[config.mk]
export PLATFORM = asap7
export DESIGN_NAME = display
export DESIGN_NICKNAME = d
export VERILOG_FILES = /design/src/rtl/display.sv
export SDC_FILE = /design/constraint.sdc
export NUM_CORES = 1
export LEC_CHECK = 0
export ABC_CLOCK_PERIOD_IN_PS = 967
export BUFFER_PORTS_ARGS = -buffer_cell BUFx2_ASAP7_75t_R
export CAP_MARGIN = 20
export CORE_ASPECT_RATIO = 1.75
export CORE_UTILIZATION = 45
export CORNER = WC
export DETAILED_ROUTE_END_ITERATION = 7
export GPL_ROUTABILITY_DRIVEN = 0
export GPL_TIMING_DRIVEN = 0
export PLACE_DENSITY = 0.66
export SLEW_MARGIN = 20
export SYNTH_ARGS = -nofsm -noshare
export SYNTH_HDL_FRONTEND = slang
export SYNTH_SLANG_ARGS = --single-unit
[constraint.sdc]
# times in ps, capacitances in fF
create_clock -name clk -period 967 [get_ports clk]
set_input_delay 193.4 -clock clk [delete_from_list [all_inputs] [get_ports clk]]
set_output_delay 193.4 -clock clk [all_outputs]
set_load 10 [all_outputs]
[src/rtl/display.sv]
// Eight-digit multiplexed hex seven-segment driver (common anode, active-low lines).
// Define DISPLAY_LEADING_ZERO_BLANK_EN to darken leading-zero digits above digit 0.
module display #(
    parameter int CLK_DIV = 50_000
) (
    input  logic        clk,
    input  logic        reset,
    input  logic        reset_2,
    input  logic [31:0] number,
    input  logic [7:0]  AN_ON,
    output logic [7:0]  AN,
    output logic [6:0]  sevenSeg
);

    localparam int CW = (CLK_DIV > 1) ? $clog2(CLK_DIV) : 1;
    localparam logic [CW-1:0] LAST = CW'(CLK_DIV - 1);

    logic [CW-1:0] cnt, cnt_nxt;
    logic [2:0]    idx, idx_nxt;
    logic          run;
    logic [3:0]    nib;
    logic [6:0]    seg_dec;
    logic          lit;

    // run is low on the first edge after a restart so digit 0 gets a full CLK_DIV slot
    always_comb begin
        cnt_nxt = cnt;
        idx_nxt = idx;
        if (!run) begin
            cnt_nxt = '0;
        end else if (cnt == LAST) begin
            cnt_nxt = '0;
            idx_nxt = idx + 3'd1;
        end else begin
            cnt_nxt = cnt + CW'(1);
        end

        nib = number[{idx_nxt, 2'b00} +: 4];
        lit = AN_ON[idx_nxt];
`ifdef DISPLAY_LEADING_ZERO_BLANK_EN
        if ((idx_nxt != 3'd0) && ((number >> {idx_nxt, 2'b00}) == 32'd0))
            lit = 1'b0;
`endif

        case (nib)
            4'h0: seg_dec = 7'h40;
            4'h1: seg_dec = 7'h79;
            4'h2: seg_dec = 7'h24;
            4'h3: seg_dec = 7'h30;
            4'h4: seg_dec = 7'h19;
            4'h5: seg_dec = 7'h12;
            4'h6: seg_dec = 7'h02;
            4'h7: seg_dec = 7'h78;
            4'h8: seg_dec = 7'h00;
            4'h9: seg_dec = 7'h10;
            4'hA: seg_dec = 7'h08;
            4'hB: seg_dec = 7'h03;
            4'hC: seg_dec = 7'h46;
            4'hD: seg_dec = 7'h21;
            4'hE: seg_dec = 7'h06;
            default: seg_dec = 7'h0E;
        endcase
    end

    always_ff @(posedge clk or negedge reset) begin
        if (!reset) begin
            cnt      <= '0;
            idx      <= 3'd0;
            run      <= 1'b0;
            AN       <= 8'hFF;
            sevenSeg <= 7'h7F;
        end else if (reset_2) begin
            cnt      <= '0;
            idx      <= 3'd0;
            run      <= 1'b0;
            AN       <= 8'hFF;
            sevenSeg <= 7'h7F;
        end else begin
            cnt      <= cnt_nxt;
            idx      <= idx_nxt;
            run      <= 1'b1;
            AN       <= lit ? ~(8'h01 << idx_nxt) : 8'hFF;
            sevenSeg <= lit ? seg_dec : 7'h7F;
        end
    end

endmodule

[asap7_excerpts/config.mk]
# Excerpt of asap7/config.mk
# A value set with ?= is a default, which the design's own settings replace.
export DONT_USE_CELLS          = *x1p*_ASAP7* *xp*_ASAP7*
export DONT_USE_CELLS          += SDF* ICG*
export MIN_ROUTING_LAYER       ?= M2
export MIN_CLK_ROUTING_LAYER   ?= M4
export MAX_ROUTING_LAYER       ?= M7
[asap7_excerpts/tech.lef]
# Excerpt of asap7/lef/asap7_tech_1x_201209.lef
LAYER M2
  TYPE ROUTING ;
  DIRECTION HORIZONTAL ;
  WIDTH 0.018 ;
  PITCH 0.045 0.036 ;
END M2
LAYER M3
  TYPE ROUTING ;
  DIRECTION VERTICAL ;
  PITCH 0.036 ;
  WIDTH 0.018 ;
END M3
LAYER M4
  TYPE ROUTING ;
  DIRECTION HORIZONTAL ;
  PITCH 0.048 ;
  WIDTH 0.024 ;
END M4
LAYER M5
  TYPE ROUTING ;
  DIRECTION VERTICAL ;
  PITCH 0.048 ;
  WIDTH 0.024 ;
END M5
LAYER M6
  TYPE ROUTING ;
  DIRECTION HORIZONTAL ;
  PITCH 0.064 ;
  WIDTH 0.032 ;
END M6
LAYER M7
  TYPE ROUTING ;
  DIRECTION VERTICAL ;
  PITCH 0.064 ;
  WIDTH 0.032 ;
  TYPE ROUTING ;
  DIRECTION VERTICAL ;
END M7
# Excerpt of asap7/lef/asap7sc7p5t_28_R_1x_220121a.lef
SITE asap7sc7p5t
  CLASS CORE ;
  SIZE 0.054 BY 0.270 ;
END asap7sc7p5t
[asap7_excerpts/setRC.tcl]
# Excerpt of asap7/setRC.tcl
# kohm/um and fF/um, for estimates until the routed wires are extracted.
set_layer_rc -layer M2 -resistance 4.62311E-02 -capacitance 1.84542E-01
set_layer_rc -layer M3 -resistance 3.63251E-02 -capacitance 1.53955E-01
set_layer_rc -layer M4 -resistance 2.03083E-02 -capacitance 1.89434E-01
set_layer_rc -layer M5 -resistance 1.93005E-02 -capacitance 1.71593E-01
set_layer_rc -layer M6 -resistance 1.18619E-02 -capacitance 1.76146E-01
set_layer_rc -layer M7 -resistance 1.25311E-02 -capacitance 1.47030E-01
set_wire_rc -signal -resistance 3.23151E-02 -capacitance 1.73323E-01
set_wire_rc -clock -resistance 5.13971E-02 -capacitance 1.44549E-01
[asap7_excerpts/cells.lib]
/* An excerpt, not the whole library; the values are those that the flow read. Cells: for some kinds
   of gate, the type with the most instances after synthesis of run 1. It also covers part of the
   worst setup path after layout of run 1. Delay tables are given for some arcs of that path. All
   files have the units and conditions of the first. Other cells, attributes and tables are omitted.
   */
/* asap7/lib/NLDM/asap7sc7p5t_INVBUF_RVT_SS_nldm_220122.lib.gz */
library (asap7sc7p5t_INVBUF_RVT_SS_nldm_211120) {
  delay_model : table_lookup;
  capacitive_load_unit (1,ff);
  leakage_power_unit : "1pW";
  time_unit : "1ps";
  voltage_unit : "1V";
  nom_temperature : 100;
  nom_voltage : 0.63;
  operating_conditions (PVT_0P63V_100C) {
    process : 1;
    temperature : 100;
    voltage : 0.63;
  }
  cell (INVx1_ASAP7_75t_R) {
    area : 0.04374;
    leakage_power () {
      value : 707.158;
    }
    pin (Y) {
      direction : output;
      function : "!A";
    }
    pin (A) {
      direction : input;
      capacitance : 0.578766;
      rise_capacitance : 0.578766;
      fall_capacitance : 0.578112;
    }
  }
}
/* asap7/lib/NLDM/asap7sc7p5t_SEQ_RVT_SS_nldm_220123.lib */
library (asap7sc7p5t_SEQ_RVT_SS_nldm_220123) {
  cell (DFFASRHQNx1_ASAP7_75t_R) {
    area : 0.37908;
    leakage_power () {
      value : 4004.39;
    }
    pin (QN) {
      direction : output;
      function : "IQN";
    }
    pin (CLK) {
      direction : input;
      capacitance : 0.433982;
      rise_capacitance : 0.433982;
      fall_capacitance : 0.433396;
    }
    pin (D) {
      direction : input;
      capacitance : 0.527811;
      rise_capacitance : 0.527811;
      fall_capacitance : 0.521693;
    }
    pin (RESETN) {
      direction : input;
      capacitance : 0.704025;
      rise_capacitance : 0.704025;
      fall_capacitance : 0.701066;
    }
    pin (SETN) {
      direction : input;
      capacitance : 1.02641;
      rise_capacitance : 1.02641;
      fall_capacitance : 1.0259;
    }
    ff (IQN,IQNN) {
      clear : "!SETN";
      clocked_on : "CLK";
      next_state : "!D";
      preset : "!RESETN";
    }
  }
}
/* asap7/lib/NLDM/asap7sc7p5t_SIMPLE_RVT_SS_nldm_211120.lib.gz */
library (asap7sc7p5t_SIMPLE_RVT_SS_nldm_211120) {
  lu_table_template (delay_template_7x7_x1) {
    variable_1 : input_net_transition;
    variable_2 : total_output_net_capacitance;
  }
  cell (AND3x1_ASAP7_75t_R) {
    area : 0.08748;
    leakage_power () {
      value : 1507.8;
    }
    pin (Y) {
      direction : output;
      function : "(A * B * C)";
    }
    pin (A) {
      direction : input;
      capacitance : 0.548668;
      rise_capacitance : 0.547046;
      fall_capacitance : 0.548668;
    }
    pin (B) {
      direction : input;
      capacitance : 0.511133;
      rise_capacitance : 0.511133;
      fall_capacitance : 0.501984;
    }
    pin (C) {
      direction : input;
      capacitance : 0.510343;
      rise_capacitance : 0.510343;
      fall_capacitance : 0.499426;
    }
  }
  cell (NOR2x1_ASAP7_75t_R) {
    area : 0.08748;
    pin (Y) {
      direction : output;
      function : "(!A * !B)";
      timing () {
        related_pin : "A";
        timing_sense : negative_unate;
        timing_type : combinational;
        cell_rise (delay_template_7x7_x1) {
          index_1 ("5, 10, 20, 40, 80, 160, 320");
          index_2 ("0.72, 1.44, 2.88, 5.76, 11.52, 23.04, 46.08");
          values ( \
            "13.9447, 18.5948, 27.7935, 46.1048, 82.6606, 155.765, 301.882", \
            "15.5768, 20.2614, 29.4979, 47.8339, 84.4189, 157.523, 303.64", \
            "18.4022, 23.1218, 32.4145, 50.7577, 87.365, 160.451, 306.575", \
            "22.2957, 27.9085, 37.6717, 56.067, 92.5607, 165.852, 312.005", \
            "26.8562, 33.9783, 45.6601, 66.0198, 102.768, 176.001, 321.897", \
            "31.4828, 40.9986, 56.349, 81.5461, 122.905, 196.282, 341.894", \
            "34.6355, 47.5962, 68.7047, 101.421, 152.659, 235.855, 382.04" \
          );
        }
      }
    }
    pin (A) {
      direction : input;
      capacitance : 0.940205;
      rise_capacitance : 0.913092;
      fall_capacitance : 0.940205;
    }
    pin (B) {
      direction : input;
      capacitance : 0.955654;
      rise_capacitance : 0.955654;
      fall_capacitance : 0.953931;
    }
  }
  cell (OR3x1_ASAP7_75t_R) {
    area : 0.08748;
    pin (Y) {
      direction : output;
      function : "(A) + (B) + (C)";
      timing () {
        related_pin : "C";
        timing_sense : positive_unate;
        timing_type : combinational;
        cell_fall (delay_template_7x7_x1) {
          index_1 ("5, 10, 20, 40, 80, 160, 320");
          index_2 ("0.72, 1.44, 2.88, 5.76, 11.52, 23.04, 46.08");
          values ( \
            "43.1336, 48.6578, 57.6897, 73.1781, 101.795, 157.706, 269.092", \
            "44.2832, 49.8127, 58.8612, 74.3498, 102.966, 158.86, 270.26", \
            "46.2898, 51.8108, 60.8392, 76.32, 104.954, 160.882, 272.265", \
            "49.9615, 55.4759, 64.4735, 79.9924, 108.598, 164.506, 275.89", \
            "55.8616, 61.5917, 70.8082, 86.4769, 115.17, 171.063, 282.463", \
            "63.9555, 70.0792, 79.7669, 95.8531, 124.937, 181.136, 292.48", \
            "75.9836, 82.5547, 92.858, 109.67, 139.301, 195.703, 307.468" \
          );
        }
      }
    }
    pin (A) {
      direction : input;
      capacitance : 0.549179;
      rise_capacitance : 0.549179;
      fall_capacitance : 0.548439;
    }
    pin (B) {
      direction : input;
      capacitance : 0.510903;
      rise_capacitance : 0.504309;
      fall_capacitance : 0.510903;
    }
    pin (C) {
      direction : input;
      capacitance : 0.511424;
      rise_capacitance : 0.50249;
      fall_capacitance : 0.511424;
    }
  }
}
The excerpt's cells in the synthesized netlist of run 1
{ "synth_cell_usage": {"columns": ["cell", "count", "total_area_um2"], "rows": [
  ["DFFASRHQNx1", 35, 13.268],
  ["AND3x1", 26, 2.274],
  ["INVx1", 26, 1.137],
  ["OR3x1", 14, 1.225],
  ["NOR2x1", 13, 1.137],
  ["types not in the excerpt (26)", 163, 17.890],
  ["total", 277, 36.931]
]} }

Cell delays on the worst setup path of the routed design of run 1
Extracted parasitics: loads include the wires, and delays are computed at the effective capacitance, not at the whole load.
{ "layout_launch": {"kind": "reg-to-reg", "launch_clk_at_ps": 80.5} }
{ "layout_arcs": {"columns": ["cell", "pins", "edge_in_out", "input_wire_delay_ps", "input_slew_ps", "fanout", "load_fF", "cell_delay_ps"], "rows": [
  ["DFFASRHQNx1", "CLK -> QN", "rise -> rise", 0.0, 33.3, 5, 3.92, 115.0],
  ["AND4x1", "D -> Y", "rise -> rise", 0.5, 78.4, 3, 2.91, 72.8],
  ["AND4x1", "C -> Y", "rise -> rise", 0.3, 54.5, 1, 0.61, 51.3],
  ["BUFx3", "A -> Y", "rise -> rise", 0.0, 22.7, 7, 6.52, 40.0],
  ["AND3x1", "B -> Y", "rise -> rise", 0.3, 37.9, 4, 3.38, 60.8],
  ["XNOR2x2", "B -> Y", "rise -> fall", 0.4, 58.2, 7, 6.80, 82.0],
  ["NOR2x1", "A -> Y", "fall -> rise", 0.5, 47.2, 4, 2.91, 39.2],
  ["AOI221x1", "A1 -> Y", "rise -> fall", 0.2, 53.4, 8, 5.99, 84.5],
  ["AND2x2", "B -> Y", "fall -> fall", 0.6, 134.8, 1, 0.60, 59.4],
  ["OA211x2", "A1 -> Y", "fall -> fall", 0.1, 16.7, 2, 1.18, 50.4],
  ["OR3x1", "C -> Y", "fall -> fall", 0.1, 22.6, 1, 0.93, 48.4]
]} }
{ "layout_path_end": {"arrival_ps": 787.4, "required_ps": 1043.4, "slack_ps": 256.1} }

==> results of run 1 <==
[state kept, by name, indices dropped and copies added (netlist names)]
name,count
cnt,16
AN,8
sevenSeg,7
idx,3
run,1
[final cells by class]
type                       instances  share of cell area (%)
sequential                        35                    28.8
clock inverter                     1                   0.190
tap                               88                    5.57
tie                               35                    3.33
timing repair buffer              57                    9.06
inverter                          26                    2.47
buffer                            14                    2.47
clock buffer                       7                    1.71
multi-input combinational        201                    46.4
[through the flow]
step | hold WS, ps | instance area, sq um | util (%) | total power, W
6_report | 108 | 46.0 | 56.9 | 0.0000606
5_1_grt | 111 | 46.0 | 56.9 | 0.0000628
4_1_cts | 108 | 46.0 | 56.9 | 0.0000609
3_5_place_dp | 108 | 45.2 | 55.9 | 0.0000375
3_3_place_gp | 107 | 45.1 | 55.8 | 0.0000374
2_1_floorplan | 104 | 38.4 | - | 0.0000330
[synthesized netlist by cell type]
library cell              n  area share, %
BUFx3_ASAP7_75t_R         3           0.71
INVx1_ASAP7_75t_R        26            3.1
BUFx6f_ASAP7_75t_R        1           0.39
OA31x2_ASAP7_75t_R        1           0.59
OA33x2_ASAP7_75t_R        5            2.0
AND2x2_ASAP7_75t_R       22            5.2
XNOR2x2_ASAP7_75t_R       3            1.3
AO31x2_ASAP7_75t_R        4            2.5
AND4x1_ASAP7_75t_R        7            1.9
DFFASRHQNx1_ASAP7_75t_R  35             36
TIEHIx1_ASAP7_75t_R       1           0.12
NOR2x1_ASAP7_75t_R       13            3.1
MAJx2_ASAP7_75t_R         1           0.36
OR4x1_ASAP7_75t_R        11            3.0
AO221x1_ASAP7_75t_R       8            3.2
BUFx2_ASAP7_75t_R        10            2.0
OA211x2_ASAP7_75t_R       3           0.95
AND3x1_ASAP7_75t_R       26            6.2
NAND2x1_ASAP7_75t_R      19            4.5
AO21x1_ASAP7_75t_R       11            2.6
OAI21x1_ASAP7_75t_R      14            4.4
AND5x1_ASAP7_75t_R        1           0.32
NAND3x1_ASAP7_75t_R       3            1.3
AOI211x1_ASAP7_75t_R      2           0.95
XOR2x2_ASAP7_75t_R        4            1.7
NOR3x1_ASAP7_75t_R        1           0.43
AO33x2_ASAP7_75t_R        2           0.79
OR2x2_ASAP7_75t_R        15            3.6
AOI221x1_ASAP7_75t_R      2            1.1
OA21x2_ASAP7_75t_R        9            2.5
OR3x1_ASAP7_75t_R        14            3.3
[worst reg2reg max path, stage by stage, from the launching register on]
cell and delay (ps):
DFFASRHQNx1_ASAP7_75t_R 115, AND4x1_ASAP7_75t_R 73, AND4x1_ASAP7_75t_R 52, BUFx3_ASAP7_75t_R 40
AND3x1_ASAP7_75t_R 61, XNOR2x2_ASAP7_75t_R 82, NOR2x1_ASAP7_75t_R 40, AOI221x1_ASAP7_75t_R 85
AND2x2_ASAP7_75t_R 60, OA211x2_ASAP7_75t_R 50, OR3x1_ASAP7_75t_R 48
[metal layers]
metal | GRT usage [%] | share of wire [%]
M6 | 0 | 0
M3 | 21.1 | 59
M2 | 13.9 | 29
M4 | 2.26 | 7.0
M7 | 0 | 0
M5 | 3.44 | 4.6
[worst min-delay path by stage]
stage                         to  slack [ps]  depth (start not counted)               from
2_1_floorplan  cnt[12]$_DFF_PN0_         104                          2  cnt[12]$_DFF_PN0_
3_3_place_gp   cnt[10]$_DFF_PN0_         107                          2  cnt[10]$_DFF_PN0_
3_5_place_dp    cnt[5]$_DFF_PN0_         108                          2   cnt[5]$_DFF_PN0_
4_1_cts         cnt[5]$_DFF_PN0_         108                          2   cnt[5]$_DFF_PN0_
5_1_grt         cnt[5]$_DFF_PN0_         111                          2   cnt[5]$_DFF_PN0_
6_report        cnt[5]$_DFF_PN0_         108                          2   cnt[5]$_DFF_PN0_
[kinds of logic after synthesis]
logic type	share of synthesized area, %
other	0.118
AOI/OAI and AO/OA	21.6
DFF	35.9
xor gates and xnor gates	3.04
buffers and inverters	6.16
and+or+nand+nor	32.8
adders and majority gates	0.355
[power breakdown]
part / switching, W / leakage, nW / internal (W) / total [W]
clock: 0.0000119 / 14.9 / 0.0000119 / 0.0000238
combinational: 0.00000680 / 382 / 0.00000535 / 0.0000125
sequential: 0.000000408 / 81.7 / 0.0000238 / 0.0000243
total: 0.0000191 / 479 / 0.0000410 / 0.0000606
[cells in the final DEF (no fill, tap or decap), types with 5 or more instances in the layout]
cell                     Yosys  final
OA33x2_ASAP7_75t_R           5      5
BUFx4_ASAP7_75t_R            0      5
AND2x2_ASAP7_75t_R          22     22
OR4x1_ASAP7_75t_R           11     11
AND4x1_ASAP7_75t_R           7      7
BUFx2_ASAP7_75t_R           10     67
TIEHIx1_ASAP7_75t_R          1     35
OR2x2_ASAP7_75t_R           15     15
OAI21x1_ASAP7_75t_R         14     14
AO221x1_ASAP7_75t_R          8      8
AO21x1_ASAP7_75t_R          11     11
INVx1_ASAP7_75t_R           26     26
AND3x1_ASAP7_75t_R          26     26
NAND2x1_ASAP7_75t_R         19     19
OR3x1_ASAP7_75t_R           14     14
DFFASRHQNx1_ASAP7_75t_R     35     35
OA21x2_ASAP7_75t_R           9      9
NOR2x1_ASAP7_75t_R          13     13
==> out/results.md, run 1 <==
| Step | Quantity | Value |
| --- | --- | --- |
| layout | FF/Latch Area | 13.3 sq um |
| route | Via density per instance | 6.29 |
| floorplan | Total Die Area | 124 sq um |
| critical path | Worst setup path endpoint | sevenSeg[3]$_DFF_PN1_ |
| route | M4 WL | 58 um |
| sta | Number of setup violations in the final report | 0 |
| logic synthesis | Mean area per synthesized cell | 0.133 sq um |
| clocking | Largest buffer count on any clock path | 2 |
| critical path | Kind of cell adding the most delay to the critical path | simple AND/OR/NAND/NOR gates |
| critical path | Reg-to-reg slack, setup | 256 ps |
| pwr | Worst IR Drop VDD | 0.423 mV |
| critical path | Buffers and inverters on the worst path | 1 |
| layout | Fraction of final layout cells with drive strength greater than 1 | 39.4% |
| pwr | Total power divided by cell area | 1320 nW/um^2 |
| critical path | Worst Reg2Reg Path Length in Cells | 10 |
| sta | Final critical delay including setup and external delays | 711 ps |
| route | M3 routed WL | 494 um |
| sta | Maximum clock frequency | 1410 MHz |
| clocking | Post-CTS clock slew at the launch and capture registers of the worst setup and hold paths | 33 ps |
| critical path | Worst reg2reg endpoint | sevenSeg[3]$_DFF_PN1_ |
| layout | Footprint of the multi-input gates | 21.3 sq um |
| layout | Syn-to-layout area delta | 24.6% |
| critical path | Worst Path Arrival | 787 ps |
| critical path | Worst-path maximum fanout | 8 |
| logic synthesis | Total of warnings raised by yosys | 1 |
| clocking | Number of buffers added by the clock tree synthesis step | 5 |
| logic synthesis | Netlist Area Pre-Place | 36.9 sq um |
| layout | Number of nets in the layout | 418 |
| pwr | Static Leakage | 479 nW |
| placement | Placed Cells incl. Taps | 456 |
| floorplan | Number of standard-cell rows in the floorplan | 44 |
| grt | First-pass GRT wire length | 1.33 mm |
| layout | Final Instance Count excl. Fillers | 464 |
| clocking | Clock tree root driver cell | BUFx4_ASAP7_75t_R |
| status | Run status | finished clean |
| clocking | Total number of clock tree sinks | 35 |
| grt | All-Layer GR Usage | 8.55% |
| layout | Number of antenna repair diodes | 0 |
| clocking | Post-CTS setup buffer count | 0 |
| clocking | Latest clock arrival within the worst-skew pair | 81 ps |
| route | Number of search-and-repair iterations in the first detailed-routing pass | 4 |
| clocking | TritonCTS clock tree | done |
| floorplan | Floorplan core area | 80.8 sq um |
| route | Count of unresolved DRC violations after routing | 0 |
| placement | Port Buf Inserts | 57 |
| layout | # fillers | 517 |
| sta | Total negative slack | 0 ps |
| critical path | Slowest stage cell on the critical path | DFFASRHQNx1_ASAP7_75t_R |
| floorplan | Effective utilization at floorplan | 45.7% |
| clocking | H-Tree Level Count | 2 |
| floorplan | Top-level I/O count | 58 |
| run | Number of max-cap violations | 0 |
| logic synthesis | Synth unique cells | 31 |
| sta | Worst Tran Pin Value | 192 ps |
| sta | Clock tree skew after final layout | 5.43 ps |
| route | First-iteration detailed-routing DRC count | 51 |
| critical path | Most Frequent Cell on Critical Path | AND4x1_ASAP7_75t_R |
| sta | Worst relative slew slack | 39.9% |
| clocking | Hold buffer count at cts | 0 |
| route | Number of nets with antenna violations after detailed routing | 0 |
| clocking | Number of instances resized during post-cts repair | 0 |
| sta | Setup repair after global routing missed its margin | false |
| route | Wire length reported by the detailed router | 831 um |
| critical path | WP depth | 10 |
| route | Wirelength per Cell | 1.79 um |
| critical path | Required time at the worst-slack endpoint | 1043 ps |
| grt | Vias in the first global route | 2917 |
| route | Sum of routed wire segments on M2 | 240 um |
| critical path | Critical Path Source Type | flip-flop |
| sta | Share of the clock period used by the worst path after layout | 73.5% |
| min path | Tightest Hold Check Type | flip-flop to flip-flop |
| critical path | Critical-path cell list | AND4x1, AND4x1, BUFx3, AND3x1, XNOR2x2, NOR2x1, AOI221x1, AND2x2, OA211x2, OR3x1 |
| critical path | Delay of the slowest critical-path stage | 115 ps |
| critical path | Category of the worst setup path capture point | flip-flop |
| logic synthesis | Synthesized netlist cell count | 277 |
| sta | Max-slew violation count | 0 |
| placement | Pre-CTS setup slack | 263 ps |
| grt | Total grt overflow | 0 |
| critical path | Worst Path Class, Setup | flip-flop to flip-flop |
| placement | HPWL after detailed placement | 662 um |
| logic synthesis | Share of the yosys chip area belonging to registers | 35.9% |
| grt | Pin count of the biggest net entering global routing | 36 |
| floorplan | Die W | 8.85 um |
| critical path | Critical Path Start | cnt[7]$_DFF_PN0_ |
| logic synthesis | Register bit count reported by yosys | 35 |
| sta | Final setup margin | 256 ps |
| critical path | Reg2reg start | cnt[7]$_DFF_PN0_ |
| floorplan | Height of the die | 14.0 um |
| route | Number of vias in the routed layout | 2920 |
| sta | Number of hold-slack violations in the final timing report | 0 |
No activity file was read; power rests on OpenSTA's default activity.
==> run 2: changes to the inputs <==
--- a/config.mk
+++ b/config.mk
@@ -5,7 +5,8 @@
 export SDC_FILE = /design/constraint.sdc
 export NUM_CORES = 1
 export LEC_CHECK = 0
-export ABC_CLOCK_PERIOD_IN_PS = 967
+export ABC_AREA = 1
+export ABC_CLOCK_PERIOD_IN_PS = 730
 export BUFFER_PORTS_ARGS = -buffer_cell BUFx2_ASAP7_75t_R
 export CAP_MARGIN = 20
 export CORE_ASPECT_RATIO = 1.75
@@ -14,7 +15,7 @@
 export DETAILED_ROUTE_END_ITERATION = 7
 export GPL_ROUTABILITY_DRIVEN = 0
 export GPL_TIMING_DRIVEN = 0
-export PLACE_DENSITY = 0.66
+export PLACE_DENSITY = 0.65
 export SLEW_MARGIN = 20
 export SYNTH_ARGS = -nofsm -noshare
 export SYNTH_HDL_FRONTEND = slang
==> constraint.sdc (replaced) <==
# times in ps, capacitances in fF
create_clock -name clk -period 730 [get_ports clk]
set_input_delay 146 -clock clk [delete_from_list [all_inputs] [get_ports clk]]
set_output_delay 146 -clock clk [all_outputs]
set_load 10 [all_outputs]
==> run 2 against run 1 <==
Flip-flop and latch count is the same. Cell count increased by 14%. Count of clock-buffer cells in the layout fell by 1. Sequential share of layout area shrank 3.0 points. Setup slack worse by 200 ps. Final area up 12%. Total power grew 34%. Worst hold slack worse by 26 ps. Highest routed layer unchanged. Largest power group unchanged. Largest cell class unchanged. Critical endpoint unchanged. Routed wire length decreased by 3.4%. Critical path type unchanged. Sequential power up 32%.
==> out/results.md, run 2 <==
| Step | Quantity | Value | Delta |
| --- | --- | --- | --- |
| clocking | Total number of clock tree sinks | 35 | unchanged |
| logic synthesis | Simple-Gate Fraction of Synth Area | 39.1% | +6.2 points |
| logic synthesis | Synthesized-area fraction occupied by ao, oa, aoi and oai cells | 17.2% | -4.3 points |
| sta | Final critical delay including setup and external delays | 678 ps | -32.7 ps |
| layout | Number of nets in the layout | 477 | +14% |
| layout | Syn-to-layout area delta | 22.0% |  |
| run | Number of max-cap violations | 0 | unchanged |
| clocking | Post-CTS clock slew at the launch and capture registers of the worst setup and hold paths | 35 ps | +2 ps |
| status | Run status | finished clean |  |
| layout | Footprint of the multi-input gates | 24.4 sq um | +14% |
| floorplan | Total Die Area | 138 sq um | +11% |
| logic synthesis | Synthesized netlist cell count | 336 | +21% |
| clocking | Number of instances resized during post-cts repair | 0 | unchanged |
| route | Number of nets with antenna violations after detailed routing | 0 | unchanged |
| grt | Vias in the first global route | 2949 | +1.1% |
| pwr | Logic gate share of total power | 22.5% | +1.8 points |
| clocking | Number of buffers added by the clock tree synthesis step | 5 | unchanged |
| critical path | Slowest stage cell on the critical path | DFFASRHQNx1_ASAP7_75t_R |  |
| logic synthesis | Share of the yosys chip area belonging to registers | 31.5% | -4.4 points |
| logic synthesis | Netlist Area Pre-Place | 42.1 sq um | +14% |
| critical path | Reg-to-reg slack, setup | 52 ps | -204 ps |
| critical path | Required time at the worst-slack endpoint | 781 ps | -262 ps |
| critical path | Delay of the slowest critical-path stage | 123 ps | +8 ps |
| layout | Most common library cell in the layout ignoring fill and taps | NAND2x1_ASAP7_75t_R |  |
| pwr | Switching Power | 0.0000282 W | +48% |
| route | Sum of routed wire segments on M2 | 228 um | -5.0% |
| critical path | Most Frequent Cell on Critical Path | NOR2x1_ASAP7_75t_R |  |
| grt | First-pass GRT wire length | 1.33 mm | +0.15% |
| route | M3 routed WL | 495 um | +0.20% |
| pwr | Worst IR Drop VDD | 0.779 mV | +84% |
| logic synthesis | Cell with the most instances after synthesis | NAND2x1_ASAP7_75t_R |  |
| clocking | Hold buffer count at cts | 0 | unchanged |
| route | Number of search-and-repair iterations in the first detailed-routing pass | 2 | -2 |
| pwr | Total internal power | 0.0000523 W | +28% |
| floorplan | Effective utilization at floorplan | 45.9% | +0.17 points |
| layout | # fillers | 574 | +11% |
| clocking | Latest clock arrival within the worst-skew pair | 81 ps | about the same |
| grt | All-Layer GR Usage | 7.72% | -0.84 points |
| grt | Total grt overflow | 0 | unchanged |
| clocking | Largest buffer count on any clock path | 2 | unchanged |
| logic synthesis | Fraction of registers with async set/reset | 100% | unchanged |
| route | Wirelength per Cell | 1.52 um | -15% |
| clocking | Post-CTS setup buffer count | 0 | unchanged |
| sta | Clock tree skew after final layout | 5.51 ps | +0.0856 ps |
| sta | Total negative slack | 0 ps | unchanged |
| sta | Worst relative slew slack | 42.1% | +2.2 points |
| sta | Worst hold slack after final layout | 82.0 ps | -25.8 ps |
| sta | Maximum clock frequency | 1470 MHz | +4.8% |
| critical path | Buffers and inverters on the worst path | 4 | +3 |
| layout | Register bank with the most flops | cnt |  |
| route | Via density per instance | 5.57 | -11% |
| route | Count of unresolved DRC violations after routing | 0 | unchanged |
| logic synthesis | Cell types occupying the most area after synthesis | DFFASRHQNx1_ASAP7_75t_R 32%, NAND2x1_ASAP7_75t_R 13%, AOI21x1_ASAP7_75t_R 8.0%, OAI21x1_ASAP7_75t_R 7.5%, INVx1_ASAP7_75t_R 5.9% |  |
| critical path | Worst-path maximum fanout | 10 | +2 |
| pwr | Switching power as a share of total power | 34.8% | +3.3 points |
| route | Number of vias in the routed layout | 2948 | +0.96% |
| sta | Setup repair after global routing missed its margin | false |  |
| layout | Commonest cells after routing, fill and taps aside | 64 x NAND2x1_ASAP7_75t_R, 60 x BUFx2_ASAP7_75t_R, 57 x INVx1_ASAP7_75t_R |  |
| route | Wire length reported by the detailed router | 803 um | -3.4% |
| floorplan | Floorplan core area | 91.8 sq um | +14% |
| placement | HPWL after detailed placement | 694 um | +4.8% |
| logic synthesis | Top-area cell type share of the netlist area | 31.5% | -4.4 points |
| sta | Number of hold-slack violations in the final timing report | 0 | unchanged |
| sta | Max-slew violation count | 0 | unchanged |
| sta | Number of setup violations in the final report | 0 | unchanged |
| layout | FF/Latch Area | 13.3 sq um | unchanged |
| floorplan | Die W | 9.31 um | +5.2% |
| logic synthesis | Dominant combinational cell family by area after synthesis | simple AND/OR/NAND/NOR gates |  |
| layout | Number of antenna repair diodes | 0 | unchanged |
| critical path | Worst Path Arrival | 730 ps | -58 ps |
| floorplan | Number of standard-cell rows in the floorplan | 47 | +6.8% |
| pwr | Static Leakage | 522 nW | +9.2% |
| logic synthesis | Xor and xnor area share after synthesis | 1.56% | -1.5 points |
| logic synthesis | Mean area per synthesized cell | 0.125 sq um | -6.0% |
| logic synthesis | Register bit count reported by yosys | 35 | unchanged |
| clocking | H-Tree Level Count | 2 | unchanged |
| critical path | Critical Path Source Type | flip-flop |  |
| sta | Share of the clock period used by the worst path after layout | 92.9% | +19 points |
| critical path | Category of the worst setup path capture point | flip-flop |  |
| logic synthesis | Adder-cell share of the synthesized area | 0% | -0.36 points |
| logic synthesis | Post-synth top flop | DFFASRHQNx1_ASAP7_75t_R |  |
| grt | Pin count of the biggest net entering global routing | 36 | unchanged |
| route | First-iteration detailed-routing DRC count | 42 | -18% |
| min path | Tightest Hold Check Type | input pin to async pin |  |
| clocking | TritonCTS clock tree | done |  |
| logic synthesis | Commonest cells in the synthesized netlist | 64 x NAND2x1_ASAP7_75t_R, 57 x INVx1_ASAP7_75t_R, 35 x DFFASRHQNx1_ASAP7_75t_R |  |
| route | M4 WL | 46 um | -21% |
| critical path | Critical-path cell list | INVx2, NOR2x1, NAND2x1, NOR2x1, NAND3x1, NOR2x2, BUFx12f, NOR2x2, BUFx12f, NAND2x1, AOI21x1, OAI21x1, NAND2x2, INVx1, NOR3x1, NOR2x1, NAND2x2 |  |
| critical path | Kind of cell adding the most delay to the critical path | simple AND/OR/NAND/NOR gates |  |
| clocking | Clock tree root driver cell | BUFx4_ASAP7_75t_R |  |
| layout | Fraction of final layout cells with drive strength greater than 1 | 27.1% | -12 points |
| logic synthesis | Total of warnings raised by yosys | 1 | unchanged |
| pwr | Total power divided by cell area | 1580 nW/um^2 | +20% |
| layout | Top flop regs | cnt x16, AN x8, sevenSeg x7 |  |
| placement | Port Buf Inserts | 57 | unchanged |
| floorplan | Top-level I/O count | 58 | unchanged |
| layout | Flip-flop count of the largest register, all copies and words added | 16 | unchanged |
| pwr | Sequential Power Share | 39.4% | -0.6 points |
| sta | Worst Tran Pin Value | 185 ps | -7.09 ps |
| critical path | Worst Path Class, Setup | flip-flop to flip-flop |  |
| pwr | Clock network power share | 38.0% | -1.3 points |
| logic synthesis | Synth unique cells | 29 | -6.5% |
| logic synthesis | Post-synthesis cell type with the largest combined area | DFFASRHQNx1_ASAP7_75t_R |  |
| floorplan | Height of the die | 14.8 um | +5.8% |
[run 2: changes by cell type in the layout (fill, tap and decap cells not counted), moves of 12 or more]
cell	previous run	this run
AND2x2_ASAP7_75t_R	22	10
AOI21x1_ASAP7_75t_R	0	29
INVx1_ASAP7_75t_R	26	57
NAND2x1_ASAP7_75t_R	19	64
NOR2x1_ASAP7_75t_R	13	26
OAI21x1_ASAP7_75t_R	14	27
OR2x2_ASAP7_75t_R	15	0
OR3x1_ASAP7_75t_R	14	1
[run 2: layout make-up]
cell class / count / share of cell area [%]
Buffer: 10 / 2.84
Multi-Input combinational cell: 226 / 47.4
Clock buffer: 6 / 1.33
Clock inverter: 2 / 0.369
Timing Repair Buffer: 57 / 8.12
Inverter: 64 / 5.76
Tie cell: 35 / 2.98
Sequential cell: 35 / 25.8
Tap cell: 94 / 5.33
[run 2: worst reg2reg max path: cells and delay by family, from the launching register on]
family / cells / stage delay (ps)
DFF: 1 / 123
and+or+nand+nor: 11 / 324
buffers and inverters: 4 / 160
AOI/OAI and AO/OA: 2 / 42
[run 2: layer usage]
metal | part of all wire (%) | track usage (%) | up-vias
M6 | 0 | 0 | 0
M3 | 62 | 20.3 | 133
M2 | 28 | 12.0 | 1581
M7 | 0 | 0 | -
M5 | 4.0 | 2.55 | 0
M1 | - | - | 1202
M4 | 5.7 | 1.87 | 32
[run 2: path summary, 6_finish.rpt]
kind / start / endpoint / cells after the start
setup / recovery: cnt[13]$_DFF_PN0_ / sevenSeg[3]$_DFF_PN1_ / 17
hold / removal: reset / cnt[1]$_DFF_PN0_ / 1
setup reg to reg: cnt[13]$_DFF_PN0_ / sevenSeg[3]$_DFF_PN1_ / 17
hold reg to reg: cnt[0]$_DFF_PN0_ / cnt[1]$_DFF_PN0_ / 2
max in group asynchronous: reset / sevenSeg[3]$_DFF_PN1_ / 1
min in group clk: reset_2 / run$_DFF_PN0_ / 2
[run 2: kinds of logic after synthesis]
group / count (synthesis)
AOI/OAI and AO/OA: 64
xor gates and xnor gates: 4
buffers and inverters: 74
DFF: 35
other: 1
and+or+nand+nor: 158
[run 2: per-stage QoR]
stage	util, %	area (sq um)	total power [W]	instances	setup slack (ps)
2_1_floorplan	-	43.6	0.0000451	370	104
3_3_place_gp	55.0	50.5	0.0000511	521	56.2
3_5_place_dp	55.0	50.5	0.0000512	521	53.4
4_1_cts	56.0	51.4	0.0000814	529	48.7
5_1_grt	56.0	51.4	0.0000836	529	23.3
6_report	56.0	51.4	0.0000810	529	51.8
[run 2: power by group through the flow]
stage	sequential [W]	combinational [W]	clock [W]
2_1_floorplan	0.0000328	0.0000123	0
3_3_place_gp	0.0000329	0.0000182	0
3_5_place_dp	0.0000329	0.0000183	0
4_1_cts	0.0000320	0.0000184	0.0000310
5_1_grt	0.0000320	0.0000192	0.0000324
6_report	0.0000320	0.0000182	0.0000308
